**config.mk**
```make
export PLATFORM = asap7
export DESIGN_NAME = pc_sequencer
export DESIGN_NICKNAME = d
export VERILOG_FILES = /design/src/rtl/pc_sequencer.sv
export SDC_FILE = /design/constraint.sdc
export NUM_CORES = 1
export LEC_CHECK = 0
export BUFFER_PORTS_ARGS = -buffer_cell BUFx2_ASAP7_75t_R
export CAP_MARGIN = 0
export CORE_AREA = 1 1 19.5 19.7
export CORNER = WC
export CTS_CLUSTER_SIZE = 12
export DETAILED_ROUTE_END_ITERATION = 6
export DIE_AREA = 0 0 20.5 20.7
export GPL_TIMING_DRIVEN = 0
export PLACE_DENSITY = 0.75
export SYNTH_ARGS = -nofsm -noshare
export SYNTH_HDL_FRONTEND = slang
export SYNTH_SLANG_ARGS = --single-unit
```
**constraint.sdc**
```tcl
# times in ps, capacitances in fF
create_clock -name clk -period 870 [get_ports clk]
set_input_delay 130.5 -clock clk [delete_from_list [all_inputs] [get_ports clk]]
set_output_delay 130.5 -clock clk [all_outputs]
set_load 2 [all_outputs]
```
**src/rtl/pc_sequencer.sv**
```systemverilog
// Registered fetch program counter with conditional PC-relative branch,
// branch-with-link and conditional return through a circular return-address stack.
module pc_sequencer #(
  parameter int unsigned       ADDR_W       = 32,
  parameter int unsigned       OFFSET_W     = 24,
  parameter int unsigned       OFFSET_SHIFT = 2,
  parameter int unsigned       PC_INCR      = 4,
  parameter logic [ADDR_W-1:0] RESET_PC     = '0,
  parameter int unsigned       RAS_DEPTH    = 4
) (
  input  logic                clk,
  input  logic                reset_n,
  input  logic                stall,
  input  logic                inst_valid,
  input  logic                branch_inst,
  input  logic                link,
  input  logic                ret,
  input  logic                cond_execute,
  input  logic [OFFSET_W-1:0] offset,
  output logic [ADDR_W-1:0]   pc,
  output logic                taken,
  output logic [ADDR_W-1:0]   link_addr,
  output logic                ras_empty,
  output logic                ras_full,
  output logic                ras_underflow
);

  localparam int unsigned       PTR_W   = $clog2(RAS_DEPTH);
  localparam int unsigned       CNT_W   = $clog2(RAS_DEPTH + 1);
  localparam logic [CNT_W-1:0]  CNT_MAX = CNT_W'(RAS_DEPTH);

  logic [ADDR_W-1:0] ras [RAS_DEPTH];
  logic [PTR_W-1:0]  wr_ptr, wr_ptr_nxt, top_ptr;
  logic [CNT_W-1:0]  count, count_nxt;
  logic [ADDR_W-1:0] pc_nxt, link_addr_nxt, seq, target, offset_ext;
  logic              taken_nxt, underflow_nxt, push, advance;

  always_comb begin
    advance       = !stall && inst_valid;
    offset_ext    = ADDR_W'(signed'(offset)) << OFFSET_SHIFT;
    seq           = pc + ADDR_W'(PC_INCR);
    target        = seq + offset_ext;
    top_ptr       = wr_ptr - PTR_W'(1);
    pc_nxt        = pc;
    link_addr_nxt = link_addr;
    wr_ptr_nxt    = wr_ptr;
    count_nxt     = count;
    taken_nxt     = 1'b0;
    underflow_nxt = 1'b0;
    push          = 1'b0;
    if (advance) begin
      pc_nxt = seq;
      if (branch_inst && cond_execute) begin
        pc_nxt    = target;
        taken_nxt = 1'b1;
        if (link) begin
          // Full stack: pointer wraps onto the oldest entry, count saturates.
          push          = 1'b1;
          link_addr_nxt = seq;
          wr_ptr_nxt    = wr_ptr + PTR_W'(1);
          if (count != CNT_MAX) count_nxt = count + CNT_W'(1);
        end
      end else if (ret && cond_execute) begin
        if (count != '0) begin
          pc_nxt     = ras[top_ptr];
          wr_ptr_nxt = top_ptr;
          count_nxt  = count - CNT_W'(1);
          taken_nxt  = 1'b1;
        end else begin
          underflow_nxt = 1'b1;
        end
      end
    end
  end

  always_ff @(posedge clk) begin
    if (!reset_n) begin
      pc            <= RESET_PC;
      taken         <= 1'b0;
      link_addr     <= '0;
      ras_underflow <= 1'b0;
      wr_ptr        <= '0;
      count         <= '0;
    end else begin
      pc            <= pc_nxt;
      taken         <= taken_nxt;
      link_addr     <= link_addr_nxt;
      ras_underflow <= underflow_nxt;
      wr_ptr        <= wr_ptr_nxt;
      count         <= count_nxt;
    end
  end

  always_ff @(posedge clk) begin
    if (reset_n && push) ras[wr_ptr] <= seq;
  end

  assign ras_empty = (count == '0);
  assign ras_full  = (count == CNT_MAX);

endmodule

```
==> impl_metrics.csv, run 1 <==
group,metric,value,unit
synthesis,ys_seq_elements,199,
setup_path,worstPathMaxFanout,10,
setup_path,ff2ff_path_depth,16,
sta,fin_worst_skew,12.7,ps
global_routing,grt_pass1_vias,12500,
clock_network,cts_max_path_buffers,2,
final_layout,fillerInstances,1741,
final_layout,final_common_cell,"BUFx2",
drt,drc,0,
final_layout,synthToLayoutAreaGrowth,9.91,%
clock_network,hold_buffers,0,
floorplanning,rows,68,
drt,drtAntennaViolNets,0,
global_routing,grt_max_degree,20,
final_layout,drive_gt1_share,43.0,%
setup_path,reg2reg_from,"pc[2]$_SDFFE_PN0P_",
drt,vias,14100,
final_layout,antenna_cells,0,
drt,first_pass_iters,4,
drt,dr.first_iter.drc_count,325,
final_layout,most-common-layout-cells,"BUFx2, DFFHQNx1, NAND2x1, AO21x1, INVx1",
global_routing,grt.overflow.total,0,
flow_run,cap_violations,0,
clock_network,clkLatencyLatePin,135,ps
floorplanning,start_util,54.3,%
status,status,"finished, final reports clean",
floorplanning,ios,100,
setup_path,crit_type,"register to register",
synthesis,synth_nets,1554,
clock_network,h-tree-depth,4,
drt,wl_m3,2140,um
sta,fmax,1.17,GHz
final_layout,multi_input_area,107,um^2
setup_path,worst_ep_required_time,980,ps
synthesis,synthCells,1520,
floorplanning,die_h,20.7,um
floorplanning,fp.coreArea,339,um^2
sta,tightest_slew,111,ps
synthesis,ys_warn_count,1,
final_layout,final_core_util,59.7,%
synthesis,synth_compound_area_share,28.7,%
placement,gp_congestion,0.616,
synthesis,synth-xor-area-share,6.48,%
sta,relSlewSlack,65.2,%
synthesis,synth-seq-area-share,31.5,%
floorplanning,die-area,424,um^2
synthesis,synth_top_area_share,31.5,%
sta,finalHoldViolations,0,
sta,period_needed,853,ps
setup_path,r2r_end,"pc[28]$_SDFFE_PN0P_",
sta,finalSetupViolations,0,
drt,wl_m2,1650,um
drt,viasPerCell,7.86,
sta,hold_ws,53.1,ps
synthesis,synth.area.top_cells,"DFFHQNx1, NAND2x1, AO21x1",
sta,timing.final.crit_share,98.0,%
clock_network,ctsRootBufferMaster,"BUFx4",
global_routing,grt_pass1_wl,6650,um
final_layout,fin_nets,1675,
placement,hpwl,3430,um
floorplanning,die_x,20.5,um
placement,port_buffers,96,
synthesis,synth_comb_area_leader,"compound AO/OA/AOI/OAI gates",
clock_network,cts_sinks,199,
synthesis,async_flop_share,0,%
clock_network,path_clk_slew,32,ps
drt,routed_wl,4430,um
final_layout,seq_area,58.0,um^2
synthesis,postSynthAreaPerCell,0.121,um^2
synthesis,synth_simple_gate_area_share,21.6,%
synthesis,syn_area,184,um^2
sta,rsz0062_at_grt,"no",
drt,wl_per_cell,2.48,um
setup_path,regToRegSetupSlack,17,ps
setup_path,crit_path_start_kind,"register",
sta,timing.setup.tns,0,ps
sta,slew_violations,0,
global_routing,grt.total_usage,12.5,%
setup_path,worstSetupEndpointType,"register",
worst_hold_path,hp-class,"primary input to register",
synthesis,yosys.area.top_type,"DFFHQNx1",
clock_network,cts_buffers,17,
worst_hold_path,min_to,"ras_underflow$_SDFF_PP0_",
synthesis,yosys.area_share.adder,1.36,%
drt,route.m4.wl,526,um
power,powerDensity,2800,nW/um^2
clock_network,cts_tree,"built",
power,irDropWorstVdd,1430,uV
worst_hold_path,min_from,"ret",
setup_path,cp.arrival,963,ps
power,p_leak,2710,nW
synthesis,ys.flop_type,"DFFHQNx1",
synthesis,yosysUniqueCellTypes,40,
worst_hold_path,worstHoldPathCells,3,
## how the worst max path moves through the flow
stage / slack (ps) / endpoint / startpoint
6_report: 17 / pc[28]$_SDFFE_PN0P_ / pc[2]$_SDFFE_PN0P_
5_1_grt: 3 / pc[22]$_SDFFE_PN0P_ / pc[2]$_SDFFE_PN0P_
4_1_cts: 3 / pc[23]$_SDFFE_PN0P_ / pc[6]$_SDFFE_PN0P_
3_5_place_dp: -24 / pc[28]$_SDFFE_PN0P_ / pc[2]$_SDFFE_PN0P_
3_3_place_gp: -24 / pc[28]$_SDFFE_PN0P_ / pc[2]$_SDFFE_PN0P_
2_1_floorplan: 84 / pc[21]$_SDFFE_PN0P_ / pc[6]$_SDFFE_PN0P_
## cell families after synthesis
family,Yosys count
flops,199
simple gates,440
buf+inv,311
compound gates,478
xor+xnor,74
fa+ha+maj,18
## cell type report
cell class              count  share of cell area [%]
repair buffers            102                    3.68
flip-flops and latches    199                    28.7
plain buffers             177                    6.52
inverters                 134                    2.90
clock inverters            12                    1.34
multi-input cells        1010                    52.9
well taps                 136                    1.96
clock buffers              20                    2.02
## where the power goes
group	switching (W)	total, W	internal (W)
clock network	0.0000899	0.000176	0.0000860
logic	0.0000650	0.000136	0.0000690
registers	0.0000130	0.000254	0.000241
## stage by stage
| step | cell area, um^2 | worst slack, ps | cells | power, W |
|---|---|---|---|---|
| 2_1_floorplan | 184 | 83.6 | 1520 | 0.000373 |
| 3_3_place_gp | 195 | -23.6 | 1752 | 0.000394 |
| 3_5_place_dp | 195 | -23.7 | 1752 | 0.000395 |
| 4_1_cts | 202 | 3.39 | 1785 | 0.000565 |
| 5_1_grt | 202 | 2.83 | 1790 | 0.000580 |
| 6_report | 202 | 17.4 | 1790 | 0.000566 |
## synthesized netlist by cell type (3+ instances only)
library cell / count
DFFHQNx1: 199
BUFx2: 165
NAND2x1: 147
AO21x1: 143
INVx1: 134
OA21x2: 105
OA211x2: 104
NOR2x1: 77
OR2x2: 58
XNOR2x2: 56
OAI21x1: 46
OR3x1: 41
AND2x2: 35
AO221x1: 34
AND3x1: 27
OR4x1: 23
AND4x1: 19
MAJx2: 16
XOR2x2: 13
AOI21x1: 11
AO32x1: 10
BUFx3: 10
AOI221x1: 6
XNOR2x1: 5
NOR3x1: 4
OR5x1: 4
AOI211x1: 3
OA31x2: 3
OAI22x1: 3
## flip-flops by register name (all words and copies together), names as in the netlist
signal,flops
ras_underflow,1
count,3
ras,128
pc,32
wr_ptr,2
taken,1
link_addr,32
## worst max-delay path, stage by stage (launching register included)
cell and delay [ps]:
DFFHQNx1 85, BUFx3 51, XOR2x2 72, INVx1 35
FAx1 39, BUFx3 44, AO22x1 43, AO221x1 42
AND4x1 63, AOI211x1 54, OAI21x1 44, AO21x1 46
AO21x2 50, AO221x1 52, XNOR2x1 38, AO32x1 39
BUFx2 27
## routing by layer
layer | share of wire (%) | GRT usage (%) | vias up
M1 | - | - | 5388
M2 | 37 | 29.7 | 7703
M3 | 48 | 25.4 | 887
M4 | 12 | 2.77 | 97
M5 | 2.6 | 2.87 | 0
M6 | 0 | 0 | 0
M7 | 0 | 0 | -
## timing repair
action / in CTS / in global routing
gates resized for setup: 2 / 1
setup buffers: 1 / 5
cloned: 0 / 0
setup endpoints to repair: 7 / 7
pin swaps: 3 / 5
(Power assumes the default switching activity.)
==> run 2: changes to the inputs <==
ABC_AREA = 1   (was not set)
CORE_AREA = 1 1 19.6 19.8   (was 1 1 19.5 19.7)
DIE_AREA = 0 0 20.6 20.8   (was 0 0 20.5 20.7)
==> run 2 against run 1 <==
Synthesized cell count grew 3.0%. Critical path type unchanged. Combinational power shrank 4%. Hold slack lost 5.0 ps. Count of clock-buffer cells in the layout grew 3. Sequential cell count is the same. Synthesized area grew 1.1%. Final area grew 0.55%. Final cell count grew 2.4%. First-iteration DRC count shrank 13%. Power is essentially flat. Largest power group unchanged. Sequential power grew 2%.
==> impl_metrics.csv, run 2 <==
group,metric,value,unit
synthesis,yosys.area.top_type,"DFFHQNx1",
sta,fmax,1.29,GHz
synthesis,synthCells,1566,
sta,relSlewSlack,47.2,%
global_routing,grt.total_usage,11.9,%
drt,drtAntennaViolNets,0,
clock_network,cts_sinks,199,
setup_path,crit_type,"register to register",
clock_network,cts_buffers,17,
clock_network,path_clk_slew,29,ps
final_layout,final_core_util,59.0,%
drt,first_pass_iters,4,
floorplanning,die_h,20.8,um
setup_path,crit_path_start_kind,"register",
power,power_frac_seq,45.6,%
setup_path,cpMostUsedCell,"NAND2x1",
status,status,"finished, final reports clean",
power,p_leak,2470,nW
final_layout,reg_top3,"ras: 128 flops, link_addr: 32 flops, pc: 32 flops",
placement,hpwl,3420,um
floorplanning,die_x,20.6,um
final_layout,fillerInstances,1927,
final_layout,regMostFlops,"ras",
floorplanning,rows,69,
floorplanning,die-area,428,um^2
clock_network,h-tree-depth,4,
floorplanning,ios,100,
synthesis,syn_area,186,um^2
clock_network,cts_setup_buffers,0,
drt,routed_wl,4220,um
sta,fin_worst_skew,9.97,ps
placement,port_buffers,98,
sta,finalHoldViolations,0,
synthesis,synth.area.top_cells,"DFFHQNx1, NOR2x1, AO21x1",
synthesis,yosysUniqueCellTypes,39,
setup_path,critical-path-top-delay-family,"simple AND/OR/NAND/NOR gates",
global_routing,grt_pass1_wl,6450,um
sta,timing.setup.tns,0,ps
sta,rsz0062_at_grt,"no",
clock_network,cts_max_path_buffers,2,
setup_path,reg2reg_from,"pc[5]$_SDFFE_PN0P_",
synthesis,ys_warn_count,1,
drt,vias,13600,
power,powerDensity,2780,nW/um^2
setup_path,slowest_stage,"DFFHQNx1",
power,swShare,29.4,%
power,p_comb_share,23.0,%
synthesis,ys_seq_elements,199,
floorplanning,fp.coreArea,345,um^2
worst_hold_path,min_from,"branch_inst",
clock_network,ctsResizeCount,0,
final_layout,largest_reg_flops,128,
setup_path,worstPathMaxFanout,7,
setup_path,cp.arrival,891,ps
global_routing,grt.overflow.total,0,
setup_path,r2r_end,"pc[28]$_SDFFE_PN0P_",
final_layout,fin_nets,1717,
sta,tightest_slew,169,ps
worst_hold_path,hp-class,"primary input to register",
synthesis,ys.flop_type,"DFFHQNx1",
synthesis,postSynthAreaPerCell,0.119,um^2
synthesis,synth_most_common_cell,"NOR2x1",
drt,viasPerCell,7.41,
floorplanning,start_util,54.0,%
setup_path,ff2ff_path_depth,16,
final_layout,multi_input_area,112,um^2
setup_path,worstSetupEndpointType,"register",
setup_path,crit_path_max_incr_delay,109,ps
setup_path,cp_num_buf_inv,0,
power,power_switching,0.000167,W
drt,dr.first_iter.drc_count,282,
setup_path,worst_ep_required_time,987,ps
sta,slew_violations,0,
synthesis,async_flop_share,0,%
final_layout,synthToLayoutAreaGrowth,9.30,%
clock_network,clkLatencyLatePin,130,ps
drt,drc,0,
global_routing,grt_max_degree,18,
synthesis,synth-seq-area-share,31.2,%
power,irDropWorstVdd,1360,uV
placement,gp_congestion,0.604,
worst_hold_path,min_to,"ras_underflow$_SDFF_PP0_",
setup_path,regToRegSetupSlack,96,ps
final_layout,final_common_cell,"NOR2x1",
final_layout,antenna_cells,0,
synthesis,synth_nets,1600,
clock_network,ctsRootBufferMaster,"BUFx4",
flow_run,cap_violations,0,
power,internal-power,0.000398,W
final_layout,seq_area,58.0,um^2
worst_hold_path,worstHoldPathCells,3,
synthesis,synth_top_area_share,31.2,%
global_routing,grt_pass1_vias,12300,
drt,wl_per_cell,2.30,um
clock_network,hold_buffers,0,
setup_path,worstSetupPathDepth,16,
sta,finalSetupViolations,0,
setup_path,cp_cell_sequence,"NOR2x1, NAND2x2, NOR2x2, NAND2x1, NOR2x1, AOI21x1, OAI21x1, NAND2x1, NOR2x2, NAND2x1, NOR2x1, NAND2x1, AND2x2, AOI21x1, OAI21x1, AOI21x1",
final_layout,most-common-layout-cells,"NOR2x1, INVx1, DFFHQNx1, BUFx2, AO21x1",
sta,period_needed,774,ps
sta,timing.final.crit_share,89.0,%
synthesis,yosys-top-cells-count,"NOR2x1, INVx1, DFFHQNx1",
final_layout,drive_gt1_share,25.8,%
clock_network,cts_tree,"built",
power,p_clk_share,31.4,%
run 2: metrics by stage:
stage / hold WS (ps) / setup WS, ps / total power (W) / cells / instance area (um^2)
5_1_grt: 43.9 / 65.6 / 0.000581 / 1833 / 204
3_5_place_dp: 98.3 / 102 / 0.000395 / 1802 / 197
3_3_place_gp: 97.5 / 108 / 0.000394 / 1802 / 197
4_1_cts: 45.1 / 97.0 / 0.000567 / 1833 / 204
6_report: 48.1 / 96.0 / 0.000567 / 1833 / 204
2_1_floorplan: 95.2 / 178 / 0.000374 / 1566 / 186
run 2: cells by family after synthesis:
logic type,count (synthesis),synth area share (%)
xor+xnor,31,2.67
fa+ha+maj,6,0.501
buf+inv,314,8.90
compound gates,510,30.8
simple gates,506,26.0
flops,199,31.2
run 2: worst max path at each step:
| stage | slack (ps) | from | to |
|---|---|---|---|
| 3_5_place_dp | 102 | pc[2]$_SDFFE_PN0P_ | pc[15]$_SDFFE_PN0P_ |
| 3_3_place_gp | 108 | pc[2]$_SDFFE_PN0P_ | pc[15]$_SDFFE_PN0P_ |
| 4_1_cts | 97 | pc[2]$_SDFFE_PN0P_ | pc[15]$_SDFFE_PN0P_ |
| 5_1_grt | 66 | pc[5]$_SDFFE_PN0P_ | pc[28]$_SDFFE_PN0P_ |
| 6_report | 96 | pc[5]$_SDFFE_PN0P_ | pc[28]$_SDFFE_PN0P_ |
| 2_1_floorplan | 178 | pc[2]$_SDFFE_PN0P_ | pc[15]$_SDFFE_PN0P_ |
run 2: area by class of cell:
class                   instances  area share, %
multi-input cells            1053           54.8
flip-flops and latches        199           28.5
inverters                     224           4.84
repair buffers                 98           3.51
plain buffers                  90           3.30
clock buffers                  23           2.40
well taps                     138           1.98
clock inverters                 8          0.623
run 2: power by group through the flow:
stage               logic, W  registers (W)  clock network, W
global route        0.000137       0.000260          0.000185
detailed placement  0.000130       0.000266                 0
finish              0.000130       0.000259          0.000178
CTS                 0.000130       0.000259          0.000178
floorplan           0.000109       0.000264                 0
global placement    0.000129       0.000265                 0
run 2: tightest hold or removal path, stage by stage:
cell    delay [ps]
BUFx2           24
INVx1           14
AND5x1          30
run 2: layer usage:
metal | routed length (um) | track usage, % | up-vias
M1 | - | - | 5350
M2 | 1530 | 26.7 | 7457
M3 | 2240 | 26.5 | 687
M4 | 386 | 2.19 | 94
M5 | 64 | 1.59 | 0
M6 | 0 | 0 | 0
M7 | 0 | 0 | -
==> run 3: changes to the inputs <==
CELL_PAD_IN_SITES_DETAIL_PLACEMENT = 0   (was not set)
CELL_PAD_IN_SITES_GLOBAL_PLACEMENT = 1   (was not set)
CORE_AREA = 1 1 20.8 21   (was 1 1 19.6 19.8)
DIE_AREA = 0 0 21.8 22   (was 0 0 20.6 20.8)
PLACE_DENSITY = not set   (was 0.75)
PLACE_DENSITY_LB_ADDON = 0.1   (was not set)
==> run 3 against run 2 <==
Clock skew decreased by 1.3 ps. Sequential share of layout area decreased by 0.14 points. Global-route usage decreased by 0.40 points. Sequential cell count unchanged. Final area increased by 0.48%. Non-clock buffer count unchanged. First-iteration DRC count decreased by 3.2%. Count of clock-buffer cells in the layout increased by 5. Register-to-register slack got worse by 5 ps. Final cell count increased by 0.49%. Critical path type unchanged.
==> impl_metrics.csv, run 3 (synthesized netlist as in run 2, its figures left out) <==
group,metric,value,unit
floorplanning,fp.coreArea,390,um^2
floorplanning,die-area,480,um^2
clock_network,ctsRootBufferMaster,"BUFx4",
sta,hold_ws,50.0,ps
drt,viasPerCell,7.42,
setup_path,crit_type,"register to register",
power,swShare,27.7,%
sta,fin_worst_skew,8.69,ps
sta,fmax,1.28,GHz
final_layout,fin_nets,1717,
worst_hold_path,hp-class,"primary input to register",
power,power_switching,0.000165,W
setup_path,cpMostUsedCell,"NAND2x1",
floorplanning,die_h,22,um
final_layout,drive_gt1_share,25.8,%
clock_network,path_clk_slew,27,ps
sta,tightest_slew,172,ps
drt,drc,0,
clock_network,cts_buffers,17,
setup_path,crit_path_max_incr_delay,110,ps
final_layout,fillerInstances,2278,
final_layout,synthToLayoutAreaGrowth,9.82,%
power,p_leak,2500,nW
drt,vias,13700,
floorplanning,rows,73,
placement,hpwl,3680,um
final_layout,final_common_cell,"NOR2x1",
status,status,"finished, final reports clean",
final_layout,largest_reg_flops,128,
clock_network,h-tree-depth,4,
sta,timing.setup.tns,0,ps
power,p_comb_share,22.0,%
drt,drtAntennaViolNets,0,
global_routing,grt_max_degree,17,
power,powerDensity,2910,nW/um^2
power,irDropWorstVdd,1480,uV
power,p_clk_share,34.7,%
drt,wl_per_cell,2.47,um
final_layout,antenna_cells,0,
global_routing,grt_pass1_wl,6830,um
sta,fin_ws,91.4,ps
final_layout,reg_top3,"ras: 128 flops, link_addr: 32 flops, pc: 32 flops",
placement,port_buffers,98,
sta,finalSetupViolations,0,
final_layout,most-common-layout-cells,"NOR2x1, INVx1, DFFHQNx1, BUFx2, AO21x1",
floorplanning,ios,100,
clock_network,hold_buffers,0,
global_routing,grt_pass1_vias,12400,
final_layout,regMostFlops,"ras",
global_routing,grt.overflow.total,0,
sta,relSlewSlack,46.3,%
drt,dr.first_iter.drc_count,273,
setup_path,worst_ep_required_time,990,ps
placement,dpl_cell_area,198,um^2
floorplanning,die_x,21.8,um
clock_network,cts_sinks,199,
sta,finalHoldViolations,0,
clock_network,cts_tree,"built",
placement,gp_congestion,0.590,
sta,rsz0062_at_grt,"no",
sta,timing.final.crit_share,89.5,%
sta,period_needed,779,ps
final_layout,finalInstanceArea,205,um^2
drt,first_pass_iters,4,
setup_path,cp_cell_sequence,"NOR2x1, NAND2x2, NOR2x2, NAND2x1, NOR2x1, AOI21x1, OAI21x1, NAND2x1, NOR2x2, NAND2x1, NOR2x1, NAND2x1, AND2x2, AOI21x1, OAI21x1, AOI21x1",
power,p_total,0.000596,W
drt,routed_wl,4550,um
power,internal-power,0.000428,W
clock_network,clkLatencyLatePin,131,ps
flow_run,cap_violations,0,
global_routing,grt.total_usage,11.5,%
sta,slew_violations,0,
clock_network,ctsResizeCount,0,
placement,pre_cts_ws,95.1,ps
power,power_frac_seq,43.4,%
floorplanning,start_util,47.8,%
setup_path,slowest_stage,"DFFHQNx1",
clock_network,cts_setup_buffers,0,
setup_path,worstSetupEndpointType,"register",
setup_path,cp.arrival,899,ps
setup_path,worstPathMaxFanout,7,
setup_path,crit_path_start_kind,"register",
setup_path,cp_num_buf_inv,0,
setup_path,critical-path-top-delay-family,"simple AND/OR/NAND/NOR gates",
clock_network,cts_max_path_buffers,2,
[run 3: changes by cell type in the layout (fill, tap and decap cells not counted)]
cell	change
BUFx10	-1
BUFx2	+2
BUFx24	+4
CKINVDCx5p33	-2
INVx3	+2
INVx5	-1
INVx6	-3
[run 3: metrics by stage]
stage / instances / util (%)
floorplan: 1566 / -
finish: 1842 / 52.5
global route: 1842 / 52.5
global placement: 1810 / 50.7
CTS: 1842 / 52.5
detailed placement: 1810 / 50.7
[run 3: layer usage]
metal | routed length, um | share of wire [%] | vias to the layer above | global-route usage, %
M7 | 0 | 0 | - | 0
M2 | 1880 | 41 | 7659 | 26.8
M3 | 2320 | 51 | 573 | 24.6
M5 | 65 | 1.4 | 0 | 1.60
M4 | 279 | 6.1 | 91 | 2.29
M6 | 0 | 0 | 0 | 0
M1 | - | - | 5351 | -
[run 3: path summary, 6_finish.rpt]
path,startpoint,endpoint,slack [ps],depth (start not counted)
max,pc[5]$_SDFFE_PN0P_,pc[28]$_SDFFE_PN0P_,91,16
max reg2reg,pc[5]$_SDFFE_PN0P_,pc[28]$_SDFFE_PN0P_,91,16
min,branch_inst,ras_underflow$_SDFF_PP0_,50,3
min reg2reg,pc[31]$_SDFFE_PN0P_,pc[31]$_SDFFE_PN0P_,101,2
[run 3: worst register-to-register path: stages (launching register included)]
cell	delay, ps
DFFHQNx1	110
NOR2x1	51
NAND2x2	56
NOR2x2	59
NAND2x1	64
NOR2x1	43
AOI21x1	35
OAI21x1	26
NAND2x1	61
NOR2x2	50
NAND2x1	45
NOR2x1	32
NAND2x1	34
AND2x2	36
AOI21x1	15
OAI21x1	33
AOI21x1	20
[run 3: final cells by class]
class                           instances  area [um^2]  share of cell area, %
Multi-Input combinational cell       1053          112                   54.6
Sequential cell                       199         58.0                   28.4
Inverter                              224         9.86                   4.82
Timing Repair Buffer                   98         7.14                   3.49
Buffer                                 90         6.72                   3.29
Clock buffer                           28         6.58                   3.21
Tap cell                              146         4.26                   2.08
Clock inverter                          4        0.321                  0.157
[run 3: power by group through the flow]
stage	clock [W]	combinational, W	sequential [W]
6_report	0.000207	0.000131	0.000258
3_5_place_dp	0	0.000131	0.000266
3_3_place_gp	0	0.000130	0.000266
4_1_cts	0.000208	0.000131	0.000258
5_1_grt	0.000215	0.000138	0.000259
2_1_floorplan	0	0.000109	0.000264
